==> src/rtl/counter.sv <==
// Prescaled modulo-(MAX_COUNT+1) counter with wrap pulse and hex seven-segment decode.
// Optional macro COUNTER_SEG_REG_EN registers the segment output (one cycle behind count).
module counter #(
    parameter int MAX_COUNT = 15,
    parameter int DIV       = 1
) (
    input  logic       clk,
    input  logic       rst,
    output logic [3:0] count,
    output logic       wrap,
    output logic [6:0] seg
);

    localparam logic [3:0]  MAX_Q  = 4'(MAX_COUNT);
    localparam logic [15:0] DIV_M1 = 16'(DIV - 1);
    localparam logic [6:0]  SEG_0  = 7'b0111111;

    logic [15:0] presc;
    logic        tick;
    logic [6:0]  seg_next;

    assign tick = (presc == DIV_M1);

    always_ff @(posedge clk or negedge rst) begin
        if (!rst) begin
            presc <= '0;
        end else if (tick) begin
            presc <= '0;
        end else begin
            presc <= presc + 16'd1;
        end
    end

    // Any value at or above MAX_COUNT (including illegal ones) returns to 0 on the tick.
    always_ff @(posedge clk or negedge rst) begin
        if (!rst) begin
            count <= '0;
            wrap  <= 1'b0;
        end else begin
            wrap <= tick && (count == MAX_Q);
            if (tick) begin
                count <= (count < MAX_Q) ? count + 4'd1 : 4'd0;
            end
        end
    end

    // Segment order is {g,f,e,d,c,b,a}, active high.
    always_comb begin
        seg_next = SEG_0;
        case (count)
            4'h0: seg_next = 7'b0111111;
            4'h1: seg_next = 7'b0000110;
            4'h2: seg_next = 7'b1011011;
            4'h3: seg_next = 7'b1001111;
            4'h4: seg_next = 7'b1100110;
            4'h5: seg_next = 7'b1101101;
            4'h6: seg_next = 7'b1111101;
            4'h7: seg_next = 7'b0000111;
            4'h8: seg_next = 7'b1111111;
            4'h9: seg_next = 7'b1101111;
            4'hA: seg_next = 7'b1110111;
            4'hB: seg_next = 7'b1111100;
            4'hC: seg_next = 7'b0111001;
            4'hD: seg_next = 7'b1011110;
            4'hE: seg_next = 7'b1111001;
            4'hF: seg_next = 7'b1110001;
            default: seg_next = SEG_0;
        endcase
    end

`ifdef COUNTER_SEG_REG_EN
    always_ff @(posedge clk or negedge rst) begin
        if (!rst) begin
            seg <= SEG_0;
        end else begin
            seg <= seg_next;
        end
    end
`else
    assign seg = seg_next;
`endif

endmodule

==> config.mk <==
export PLATFORM = asap7
export DESIGN_NAME = counter
export DESIGN_NICKNAME = d
export VERILOG_FILES = /design/src/rtl/counter.sv
export SDC_FILE = /design/constraint.sdc
export NUM_CORES = 1
export LEC_CHECK = 0
export BUFFER_PORTS_ARGS = -buffer_cell BUFx4_ASAP7_75t_R
export CORE_ASPECT_RATIO = 0.7
export CORE_MARGIN = 1
export CORE_UTILIZATION = 44
export CORNER = BC
export CTS_BUF_LIST = BUFx8_ASAP7_75t_R
export DETAILED_ROUTE_END_ITERATION = 10
export SYNTH_ARGS = -nofsm -noshare
export SYNTH_HDL_FRONTEND = slang
export SYNTH_SLANG_ARGS = --single-unit
export TNS_END_PERCENT = 50
==> constraint.sdc <==
# times in ps, capacitances in fF
create_clock -name clk -period 260 [get_ports clk]
set_clock_uncertainty 5 [all_clocks]
set_input_delay 0 -clock clk [delete_from_list [all_inputs] [get_ports clk]]
set_output_delay 0 -clock clk [all_outputs]
set_load 0.5 [all_outputs]
==> asap7_excerpts/config.mk <==
# Some lines of asap7/config.mk
# The design's config.mk overrides what is set with ?=.
export DONT_USE_CELLS          = *x1p*_ASAP7* *xp*_ASAP7*
export DONT_USE_CELLS          += SDF* ICG*
export MIN_ROUTING_LAYER       ?= M2
export MIN_CLK_ROUTING_LAYER   ?= M4
export MAX_ROUTING_LAYER       ?= M7
==> asap7_excerpts/tech.lef <==
# Some lines of asap7/lef/asap7_tech_1x_201209.lef
LAYER M1
  TYPE ROUTING ;
  DIRECTION VERTICAL ;
  PITCH 0.036 ;
  WIDTH 0.018 ;
END M1
LAYER M2
  TYPE ROUTING ;
  DIRECTION HORIZONTAL ;
  WIDTH 0.018 ;
  PITCH 0.045 0.036 ;
END M2
LAYER M3
  TYPE ROUTING ;
  DIRECTION VERTICAL ;
  PITCH 0.036 ;
  WIDTH 0.018 ;
END M3
LAYER M4
  TYPE ROUTING ;
  DIRECTION HORIZONTAL ;
  PITCH 0.048 ;
  WIDTH 0.024 ;
END M4
LAYER M5
  TYPE ROUTING ;
  DIRECTION VERTICAL ;
  PITCH 0.048 ;
  WIDTH 0.024 ;
END M5
LAYER M6
  TYPE ROUTING ;
  DIRECTION HORIZONTAL ;
  PITCH 0.064 ;
  WIDTH 0.032 ;
END M6
LAYER M7
  TYPE ROUTING ;
  DIRECTION VERTICAL ;
  PITCH 0.064 ;
  WIDTH 0.032 ;
  TYPE ROUTING ;
  DIRECTION VERTICAL ;
END M7
# Some lines of asap7/lef/asap7sc7p5t_28_R_1x_220121a.lef
SITE asap7sc7p5t
  CLASS CORE ;
  SIZE 0.054 BY 0.270 ;
END asap7sc7p5t
==> asap7_excerpts/setRC.tcl <==
# Some lines of asap7/setRC.tcl
# Resistance in kohm and capacitance in fF, per um of wire. Final timing uses extracted values instead.
set_layer_rc -layer M2 -resistance 4.62311E-02 -capacitance 1.84542E-01
set_layer_rc -layer M3 -resistance 3.63251E-02 -capacitance 1.53955E-01
set_layer_rc -layer M4 -resistance 2.03083E-02 -capacitance 1.89434E-01
set_layer_rc -layer M5 -resistance 1.93005E-02 -capacitance 1.71593E-01
set_layer_rc -layer M6 -resistance 1.18619E-02 -capacitance 1.76146E-01
set_layer_rc -layer M7 -resistance 1.25311E-02 -capacitance 1.47030E-01
set_wire_rc -signal -resistance 3.23151E-02 -capacitance 1.73323E-01
set_wire_rc -clock -resistance 5.13971E-02 -capacitance 1.44549E-01
==> asap7_excerpts/cells.lib <==
/* Excerpt of the cell library that the flow read, with its values unchanged. Cells: for some kinds
   of gate, the type with the most instances after synthesis of run 1. It also covers part of the
   worst setup path after synthesis of run 1. Some of that path's arcs have their delay table, in
   full. All files have the units and conditions of the first. Other cells, attributes and tables
   are omitted. */
/* asap7/lib/NLDM/asap7sc7p5t_INVBUF_RVT_FF_nldm_220122.lib.gz */
library (asap7sc7p5t_INVBUF_RVT_FF_nldm_211120) {
  delay_model : table_lookup;
  capacitive_load_unit (1,ff);
  leakage_power_unit : "1pW";
  time_unit : "1ps";
  voltage_unit : "1V";
  nom_temperature : 0;
  nom_voltage : 0.77;
  operating_conditions (PVT_0P77V_0C) {
    process : 1;
    temperature : 0;
    voltage : 0.77;
  }
  cell (INVx1_ASAP7_75t_R) {
    area : 0.04374;
    leakage_power () {
      value : 32.6162;
    }
    pin (Y) {
      direction : output;
      function : "!A";
    }
    pin (A) {
      direction : input;
      capacitance : 0.683716;
    }
  }
}
/* asap7/lib/NLDM/asap7sc7p5t_OA_RVT_FF_nldm_211120.lib.gz */
library (asap7sc7p5t_OA_RVT_FF_nldm_211120) {
  cell (OAI21x1_ASAP7_75t_R) {
    area : 0.11664;
    leakage_power () {
      value : 91.5746;
    }
    pin (Y) {
      direction : output;
      function : "(!A1 * !A2) + (!B)";
    }
    pin (A1) {
      direction : input;
      capacitance : 1.23921;
    }
    pin (A2) {
      direction : input;
      capacitance : 1.07892;
    }
    pin (B) {
      direction : input;
      capacitance : 1.37889;
    }
  }
}
/* asap7/lib/NLDM/asap7sc7p5t_SIMPLE_RVT_FF_nldm_211120.lib.gz */
library (asap7sc7p5t_SIMPLE_RVT_FF_nldm_250407) {
  lu_table_template (delay_template_7x7) {
    variable_1 : input_net_transition;
    variable_2 : total_output_net_capacitance;
  }
  cell (AND2x2_ASAP7_75t_R) {
    area : 0.08748;
    cell_leakage_power : 91.3895;
    leakage_power () {
      value : 91.3895;
    }
    pin (Y) {
      direction : output;
      function : "(A * B)";
    }
    pin (A) {
      direction : input;
      capacitance : 0.565527;
    }
    pin (B) {
      direction : input;
      capacitance : 0.577011;
    }
  }
  cell (OR5x1_ASAP7_75t_R) {
    area : 0.11664;
    pin (Y) {
      direction : output;
      function : "(A) + (B) + (C) + (D) + (E)";
      timing () {
        related_pin : "E";
        timing_sense : positive_unate;
        timing_type : combinational;
        cell_fall (delay_template_7x7) {
          index_1 ("5, 10, 20, 40, 80, 160, 320");
          index_2 ("0.72, 1.44, 2.88, 5.76, 11.52, 23.04, 46.08");
          values ( \
            "31.5083, 34.6834, 39.835, 48.3359, 63.0679, 90.3514, 143.77", \
            "32.3439, 35.5111, 40.6736, 49.1681, 63.9006, 91.1815, 144.6", \
            "33.7983, 36.968, 42.1233, 50.6051, 65.3382, 92.6386, 146.06", \
            "36.176, 39.3605, 44.5211, 53.0345, 67.7755, 95.0875, 148.482", \
            "39.1863, 42.4702, 47.7857, 56.4203, 71.3412, 98.781, 152.188", \
            "43.464, 46.8916, 52.3713, 61.2829, 76.4368, 104.05, 157.606", \
            "50.9656, 54.6716, 60.5459, 69.905, 85.5438, 113.487, 167.243" \
          );
        }
      }
    }
    pin (A) {
      direction : input;
      capacitance : 0.56734;
    }
    pin (B) {
      direction : input;
      capacitance : 0.522478;
    }
    pin (C) {
      direction : input;
      capacitance : 0.520474;
    }
    pin (D) {
      direction : input;
      capacitance : 0.52088;
    }
    pin (E) {
      direction : input;
      capacitance : 0.561649;
    }
  }
  cell (XOR2x2_ASAP7_75t_R) {
    area : 0.16038;
    cell_leakage_power : 157.72;
    leakage_power () {
      value : 157.72;
    }
    pin (Y) {
      direction : output;
      function : "(A * !B) + (!A * B)";
    }
    pin (A) {
      direction : input;
      capacitance : 0.995826;
    }
    pin (B) {
      direction : input;
      capacitance : 1.08174;
    }
  }
}
/* asap7/lib/NLDM/asap7sc7p5t_SEQ_RVT_FF_nldm_220123.lib */
library (asap7sc7p5t_SEQ_RVT_FF_nldm_220123) {
  lu_table_template (delay_template_7x7) {
    variable_1 : input_net_transition;
    variable_2 : total_output_net_capacitance;
  }
  cell (DFFASRHQNx1_ASAP7_75t_R) {
    area : 0.37908;
    leakage_power () {
      value : 190.671;
    }
    pin (QN) {
      direction : output;
      function : "IQN";
      timing () {
        related_pin : "CLK";
        timing_sense : non_unate;
        timing_type : rising_edge;
        cell_fall (delay_template_7x7) {
          index_1 ("5, 10, 20, 40, 80, 160, 320");
          index_2 ("0.72, 1.44, 2.88, 5.76, 11.52, 23.04, 46.08");
          values ( \
            "36.5224, 40.4407, 46.7566, 56.3899, 71.9257, 99.6584, 153.253", \
            "38.0546, 41.9779, 48.2945, 57.9249, 73.4601, 101.169, 154.744", \
            "40.8568, 44.7739, 51.0991, 60.73, 76.2625, 103.966, 157.508", \
            "45.0069, 48.9207, 55.2367, 64.8754, 80.4174, 108.155, 161.747", \
            "50.5199, 54.4289, 60.7485, 70.3828, 85.9414, 113.695, 167.257", \
            "57.7569, 61.6462, 67.9493, 77.5765, 93.1119, 120.851, 174.49", \
            "66.8251, 70.6945, 76.9778, 86.5942, 102.135, 129.85, 183.41" \
          );
        }
      }
    }
    pin (CLK) {
      direction : input;
      capacitance : 0.503152;
    }
    pin (D) {
      direction : input;
      capacitance : 0.623429;
    }
    pin (RESETN) {
      direction : input;
      capacitance : 0.802909;
    }
    pin (SETN) {
      direction : input;
      capacitance : 1.16446;
    }
    ff (IQN,IQNN) {
      clear : "!SETN";
      clocked_on : "CLK";
      next_state : "!D";
      preset : "!RESETN";
    }
  }
}
Use of the excerpt's cells after synthesis of run 1
Instances and area
  DFFASRHQNx1: count 21, area of all instances 7.961 µm²
  XOR2x2: count 10, area of all instances 1.604 µm²
  AND2x2: count 9, area of all instances 0.787 µm²
  INVx1: count 8, area of all instances 0.350 µm²
  OAI21x1: count 6, area of all instances 0.700 µm²
  OR5x1: count 2, area of all instances 0.233 µm²
  other types (20): count 46, area of all instances 4.855 µm²
  total: count 102, area of all instances 16.490 µm²

Cell delays on the worst setup path before layout of run 1
Ideal clock, no wire load.
Start of the path
  path type: reg2reg
  launch clock arrival: 0.0 ps
Arcs
  DFFASRHQNx1: timing arc CLK -> QN, edges rise -> fall, input slew 0.0 ps, output load 4.55 fF, arc delay 50.8 ps
  OR5x1: timing arc E -> Y, edges fall -> fall, input slew 34.7 ps, output load 3.34 fF, arc delay 45.2 ps
  OR4x2: timing arc C -> Y, edges fall -> fall, input slew 24.9 ps, output load 4.54 fF, arc delay 40.9 ps
  OR5x1: timing arc E -> Y, edges fall -> fall, input slew 20.3 ps, output load 1.08 fF, arc delay 35.4 ps
  XOR2x2: timing arc B -> Y, edges fall -> rise, input slew 13.6 ps, output load 0.62 fF, arc delay 25.0 ps
End of the path
  data arrival time: 197.3 ps
  data required time: 240.3 ps
  slack: 43.0 ps

==> summary by stage, run 1 <==
GRT
The via count of the first global-routing pass is 931. In the global route stage, M2 resource usage came out at 13.28%. In this run the most used layer during global routing was M2. Summed over all layers, the global routing overflow is 0. Entering global routing, the biggest net connects 22 pins. The M3 capacity usage during global routing is 8.272%. The first-pass GRT wire length is 432 um. The all-layer global routing usage is 5.117%. The global routing M4 resource utilization is 2.037%.

Die
The floorplan die width is 9.317 um. The area of the core region is 35.43 um2. The die covers 66.36 um2.

The effective utilization at floorplan is 46.54%. The floorplan step set the die height to 7.122 um. The placement row count is 18. The I/O pin count is 14.

Placed design
The final RePlAce weighted congestion is 0.4877. Buffers placed on the I/O ports in this run total 13. The final HPWL from detailed placement is 192.1 um. The placement-stage cell area is 19.45 um2.

Finish
The layout overhead on the synthesized area is 22.72%. In the layout the commonest cells are 21 x DFFASRHQNx1_ASAP7_75t_R, 21 x TIEHIx1_ASAP7_75t_R, 13 x BUFx4_ASAP7_75t_R. 0 antenna diodes ended up in the layout. The multi-input combinational cells in the finished layout cover a total of 7.844 um2.

With fillers left out, the area of the finished cells amounts to 20.24 um2. The fraction of final layout cells with drive strength greater than 1 is 38.41%. After the last flow step, the layout net total stands at 141. The area used by sequential logic in the layout is 7.961 um2. The fill cell total of the finished layout is 206.

Status
The run finished with clean final reports.

Worst setup path
The maximum net fanout on the critical path is 6. The startpoint of the worst setup timing path is presc[0]$_DFF_PN0_. The data arrival time of the critical path is 242 ps. The worst setup path is of the reg2reg kind. The end of the worst register-to-register path is presc[15]$_DFF_PN0_. The setup slack of the worst register-to-register path is 34 ps.

The worst setup path is launched from a flop. The depth of the most critical reg-to-reg path is 4. The endpoint type of the worst setup path is a flop. In this run the worst setup path terminates at presc[15]$_DFF_PN0_. The launch instance of the worst register-to-register path is presc[0]$_DFF_PN0_. For the worst setup path, the data required time is 277 ps.

STA
The number of failing setup endpoints in the final timing report is 0. At the pin with the least slew margin, the transition time is 69.07 ps. The fraction of the cycle the final worst path needs is 86.76%. The final-report hold violation count was 0. The number of max-slew violations in the final report is 0. Subtracting the final worst setup slack from the clock period gives 225.6 ps. In this run the tightest slew margin relative to its limit is 78.42%. For the final routed database, the setup TNS stands at 0 ps. Derived from the worst setup path, the maximum achievable clock frequency is 4433 MHz. Setup repair after global routing left no endpoint under its margin.

Clock tree
Clock tree synthesis selected as its root buffer the cell BUFx8_ASAP7_75t_R. The number of clock buffers added by TritonCTS is 3. The clock tree from TritonCTS is built. The post-CTS clock slew at the launch and capture registers of the worst setup and hold paths is 13 ps. The clock reaches the later pin of the worst-skew pair after 35 ps. In this run the number of H-tree levels came out at 1. The number of sinks handled by clock tree synthesis is 21. The maximum buffer depth of the clock tree is 2.

Route
The total routed wirelength is 253 um. The via count normalized by instance count is 6.126. After detailed routing, the number of remaining DRC violations is 0. The first routing iteration left 61 violations. The count of nets left with antenna violations once routing finished came out at 0. Dividing the detail-routed wire length by the instance count gives 1.454 um. The final route contains 1066 vias. The pre-antenna-repair detailed-routing pass consisted of 3 iterations.

Logic synthesis
The synthesized netlist occupies a cell area of 16.49 um2. The sequential-to-total area share from yosys stat is 48.28%. The synthesized instance count is 102. The number of storage elements in the synthesis netlist is 21. The average size of a mapped cell is 0.1617 um2. For this run, the number of Yosys warnings is 1. The synthesized netlist contains 26 unique library cells.

Power
VDD sags by at most 2.566 mV. The ratio of total power to cell area is 8202 nW/um2. Summed over all cells, the static leakage comes to 11.25 nW.

Min path
The type of the worst min-delay path is in2async.

Job
The max-cap violation count is 0.
==> critical path, cell delays in order (launching register included) <==
cell and delay (ps):
DFFASRHQNx1_ASAP7_75t_R 56, OR5x1_ASAP7_75t_R 47, OR4x2_ASAP7_75t_R 42, OR5x1_ASAP7_75t_R 36, XOR2x2_ASAP7_75t_R 25
==> worst min-delay path by stage <==
stage               start              endpoint  cells past startpoint
floorplan             rst  count[0]$_DFFE_PN0P_                      0
global placement      rst   presc[12]$_DFF_PN0_                      1
detailed placement    rst   presc[12]$_DFF_PN0_                      1
CTS                   rst   presc[12]$_DFF_PN0_                      4
global route          rst   presc[13]$_DFF_PN0_                      4
finish                rst   presc[13]$_DFF_PN0_                      4
==> per-layer routing <==
metal	part of all wire, %	up-vias	wire, um
M1	-	399	-
M2	47	602	119
M3	42	50	106
M4	6.7	15	17
M5	4.0	0	10
M6	0	0	0
M7	0	-	0
==> final cells by class <==
cell class / count / area share (%)
Tie cell: 21 / 4.539
Clock buffer: 3 / 2.594
Clock inverter: 1 / 0.2161
Inverter: 8 / 1.729
Sequential cell: 21 / 39.34
Timing Repair Buffer: 16 / 7.637
Multi-Input combinational cell: 68 / 38.76
Tap cell: 36 / 5.187
==> through the flow <==
| stage | setup slack (ps) | cells | hold slack, ps | power [mW] | util, % |
|---|---|---|---|---|---|
| 6_report | 34.41 | 174 | 6.527 | 0.1660 | 57.12 |
| 5_1_grt | 29.75 | 174 | 10.89 | 0.1713 | 57.12 |
| 4_1_cts | 35.20 | 174 | 8.848 | 0.1673 | 57.12 |
| 3_5_place_dp | 36.41 | 167 | 4.225 | 0.07531 | 54.90 |
| 3_3_place_gp | 38.87 | 167 | 4.204 | 0.07528 | 54.90 |
| 2_1_floorplan | 43.01 | 122 | -21.90 | 0.07247 | - |
==> flip-flops by register name, indices dropped and copies added, names as in the netlist <==
register and cells:
count 4, presc 16, wrap 1
==> repair_timing <==
| item | 4_1_cts | 5_1_grt |
|---|---|---|
| setup buffers | 0 | 0 |
| gates resized for setup | 0 | 0 |
| hold buffers | 3 | 0 |
| hold endpoints to repair | 21 | 0 |
==> cell usage after synthesis <==
cell | n | area, um2
AND4x1_ASAP7_75t_R | 3 | 0.3062
AO21x1_ASAP7_75t_R | 4 | 0.3499
NAND2x1_ASAP7_75t_R | 1 | 0.08748
OR4x2_ASAP7_75t_R | 2 | 0.2333
OR2x4_ASAP7_75t_R | 1 | 0.1166
OR5x1_ASAP7_75t_R | 2 | 0.2333
AND3x1_ASAP7_75t_R | 4 | 0.3499
INVx1_ASAP7_75t_R | 8 | 0.3499
OR3x4_ASAP7_75t_R | 2 | 0.2624
BUFx2_ASAP7_75t_R | 4 | 0.2916
XNOR2x2_ASAP7_75t_R | 5 | 0.8019
AOI22x1_ASAP7_75t_R | 2 | 0.2916
OAI21x1_ASAP7_75t_R | 6 | 0.6998
OA211x2_ASAP7_75t_R | 1 | 0.1166
OR2x2_ASAP7_75t_R | 2 | 0.1750
TIEHIx1_ASAP7_75t_R | 1 | 0.04374
AOI21x1_ASAP7_75t_R | 1 | 0.1166
DFFASRHQNx1_ASAP7_75t_R | 21 | 7.961
XOR2x2_ASAP7_75t_R | 10 | 1.604
AO32x1_ASAP7_75t_R | 2 | 0.2333
OR3x1_ASAP7_75t_R | 3 | 0.2624
AND2x2_ASAP7_75t_R | 9 | 0.7873
NOR2x1_ASAP7_75t_R | 4 | 0.3499
OA21x2_ASAP7_75t_R | 1 | 0.1021
MAJx2_ASAP7_75t_R | 1 | 0.1312
AND5x1_ASAP7_75t_R | 2 | 0.2333
==> cell families (layout without fill, tap and decap cells) <==
family	count (synthesis)	count (layout)	share of synthesized area, %
adders and majority gates	1	1	0.7958
xor gates and xnor gates	15	15	14.59
other	1	21	0.2653
DFF	21	21	48.28
buffers and inverters	12	28	3.890
and+or+nand+nor	35	35	20.60
AOI/OAI and AO/OA	17	17	11.58
==> power by group <==
| part | switching [mW] | internal [mW] |
|---|---|---|
| combinational | 0.00539 | 0.00123 |
| clock | 0.0380 | 0.0533 |
| sequential | 0 | 0.0681 |
| total | 0.0434 | 0.123 |
(Power assumes the default switching activity.)
==> inputs of run 2 (changes only) <==
Settings changed: CORE_UTILIZATION 44 to 40.
==> run 2 against run 1 <==
  * Register-to-register slack barely moved
  * Hold slack better by 1.8 ps
  * Critical path depth unchanged
  * Critical endpoint unchanged
==> summary by stage, run 2 (synthesis results as in run 1) <==
Status
The flow ran to the end, and the final reports show no timing, DRC or antenna violations.

Die
14 I/O pins were placed. The die height is 7.372 um. The floorplan die width is 9.674 um. Once the floorplan was initialized, standard cells occupied 42.22% of the core. The area of the core region is 39.06 um2. The floorplan has 19 rows. The area of the die is 71.32 um2.

STA
For the finished layout, the period the worst path requires is 225.7 ps. Setup repair after global routing left no endpoint under its margin. The final-report hold violation count is 0. In the final timing run, aggregate negative setup slack is 0 ps. The worst slack on hold paths is 8.328 ps. The top achievable clock speed is 4430 MHz.

Once routing completed, OpenROAD measured the worst setup slack at 34.29 ps. For the pin with the worst max-slew slack, the measured transition is 67.26 ps. The number of max-slew violations in the final report came to 0. Headroom to the max-slew limit came out at 78.98%. Setup violations remaining at the end of the flow were counted as 0. The fraction of the cycle the final worst path needs is 86.81%.

Route
Wires add up to 249 um. Once detail routing completed, the nets flagged for antenna violations numbered 0. The detailed-route wire length per cell is 1.415 um. The first TritonRoute pass finished after 2 iterations. The total number of vias is 1050. The number of DRC markers in iteration 0 is 48. After detailed routing, the number of vias per cell comes to 5.966.

For this run, design rule violations remaining after detail routing come to 0.

Clock tree
CTS built an H-tree with a depth of 1. At the later pin of the worst-skew pair, clock insertion delay measures 34 ps. In this run the clock root is driven by a BUFx8_ASAP7_75t_R. Once the clock tree was built, the setup fixing pass inserted 0 buffers. Counting along the longest clock path gives a buffer depth of 2. The TritonCTS buffer count is 3. The post-CTS clock slew at the launch and capture registers of the worst setup and hold paths is 12 ps. The clock tree from TritonCTS is built. Clock tree synthesis found a total of 21 sinks.

Worst setup path
The endpoint required time on the critical path is 276 ps. Walking the worst path, the cells encountered are OR5x1 -> OR4x2 -> OR5x1 -> XOR2x2. The cell seen most often among critical-path stages is OR5x1_ASAP7_75t_R. STA puts the critical path data arrival time at 241 ps. The delay of the slowest cell on the worst path is 56 ps. The depth of the most critical reg-to-reg path is 4.

The maximum net fanout on the critical path is 6. The type of origin of the critical path is a flop. The critical-path cell with the highest stage delay is DFFASRHQNx1_ASAP7_75t_R.

The endpoint type of the worst setup path is a flop. The launch instance of the worst register-to-register path is presc[0]$_DFF_PN0_. The end of the worst register-to-register path is presc[15]$_DFF_PN0_. The setup slack of the worst register-to-register path is 34 ps. The setup path with the least slack is of type reg2reg.

Job
The max-cap violation count is 0.

GRT
The via count of the first global-routing pass came to 922. The first global-routing pass estimated 434 um of wire. The all-layer global routing usage is 4.941%.

For this run the aggregate overflow at the end of global routing stands at 0. The pin count of the biggest net entering global routing is 22.

Finish
The layout overhead on the synthesized area is 23.08%. The number of antenna cells inserted is 0. After the last flow step, the layout net total stands at 141. The finished cells cover 20.30 um2. The fill cell total of the finished layout is 219. In the layout the commonest cells are 21 x DFFASRHQNx1_ASAP7_75t_R, 21 x TIEHIx1_ASAP7_75t_R, 13 x BUFx4_ASAP7_75t_R. Excluding fillers, the count of instances in the completed layout stands at 176. The largest registers in the layout are presc: 16 flops, count: 4 flops, wrap: 1 flops. The post-route netlist has 38.41% of its cells at a drive strength greater than 1. The number of flip-flops under the largest register name is 16. The largest register by flop count is presc.

Placed design
Buffers placed on the I/O ports in this run total 13. Prior to clock tree synthesis, the placed netlist has a worst setup slack of 36.44 ps. The congestion estimate from routability-driven global placement came to 0.5208. The cell total after placement is 169.

After detailed placement, the total cell area comes to 19.51 um2. Once detailed placement completed, the half-perimeter wirelength came to 189.1 um.

Power
The peak supply drop is 4.042 mV. In this run the static leakage power is 11.25 nW. The register share of total power is 40.9%.

The ratio of total power to cell area is 8202 nW/um2. The internal power component is 0.1226 mW. Of the total power, the share spent switching nets is 26.32%.

The analysis attributes to net switching a power of 0.04381 mW. The share of power burned in combinational logic is 4.0%. The power share of the clock group is 55.1%.

Min path
The type of the worst min-delay path is in2async.
## run 2: cell counts in the layout (fill, tap and decap cells not counted)
No cell type changed its count.
## run 2: final cells by class
type | count | area [um2] | area share (%)
tie cells | 21 | 0.9185 | 4.526
clock inverters | 1 | 0.04374 | 0.2155
flip-flops and latches | 21 | 7.961 | 39.22
multi-input cells | 68 | 7.844 | 38.65
well taps | 38 | 1.108 | 5.460
clock buffers | 3 | 0.5249 | 2.586
repair buffers | 16 | 1.545 | 7.615
inverters | 8 | 0.3499 | 1.724
## run 2: worst max-delay path, delay by kind of cell, from the launching register on
kind                      cells  cell delay, ps
and+or+nand+nor               3             126
DFF                           1              56
xor gates and xnor gates      1              25
## run 2: worst max path at each step
stage / startpoint / slack (ps) / cells after the start / end
floorplan: presc[0]$_DFF_PN0_ / 43 / 4 / presc[15]$_DFF_PN0_
finish: presc[0]$_DFF_PN0_ / 34 / 4 / presc[15]$_DFF_PN0_
CTS: presc[0]$_DFF_PN0_ / 35 / 4 / presc[15]$_DFF_PN0_
detailed placement: presc[0]$_DFF_PN0_ / 36 / 4 / presc[15]$_DFF_PN0_
global route: presc[0]$_DFF_PN0_ / 30 / 4 / presc[15]$_DFF_PN0_
global placement: presc[0]$_DFF_PN0_ / 38 / 4 / presc[15]$_DFF_PN0_
## run 2: power by group through the flow
stage / Clock, mW / Sequential (mW) / Combinational (mW)
6_report: 0.0917 / 0.0681 / 0.00668
5_1_grt: 0.0965 / 0.0681 / 0.00728
4_1_cts: 0.0924 / 0.0681 / 0.00659
3_5_place_dp: 0 / 0.0697 / 0.00566
3_3_place_gp: 0 / 0.0697 / 0.00559
2_1_floorplan: 0 / 0.0697 / 0.00280
## run 2: metrics by stage
| step | util (%) | power (mW) |
|---|---|---|
| after floorplan | - | 0.07247 |
| after detailed placement | 49.94 | 0.07532 |
| after CTS | 51.96 | 0.1671 |
| after global placement | 49.94 | 0.07526 |
| after global routing | 51.96 | 0.1718 |
| final | 51.96 | 0.1665 |
## run 2: repair_timing
item                                   in CTS  in global routing
endpoints found under the hold margin      21                  0
hold buffers                                3                  0
gates resized for setup                     0                  0
## run 2: metal layers
metal | share of wire (%) | track usage (%) | vias to the layer above | wire length (um)
M2 | 47 | 12.59 | 594 | 116
M5 | 3.2 | 1.150 | 0 | 8
M6 | 0 | 0 | 0 | 0
M7 | 0 | 0 | - | 0
M4 | 6.8 | 2.479 | 14 | 17
M1 | - | - | 399 | -
M3 | 43 | 8.180 | 43 | 107
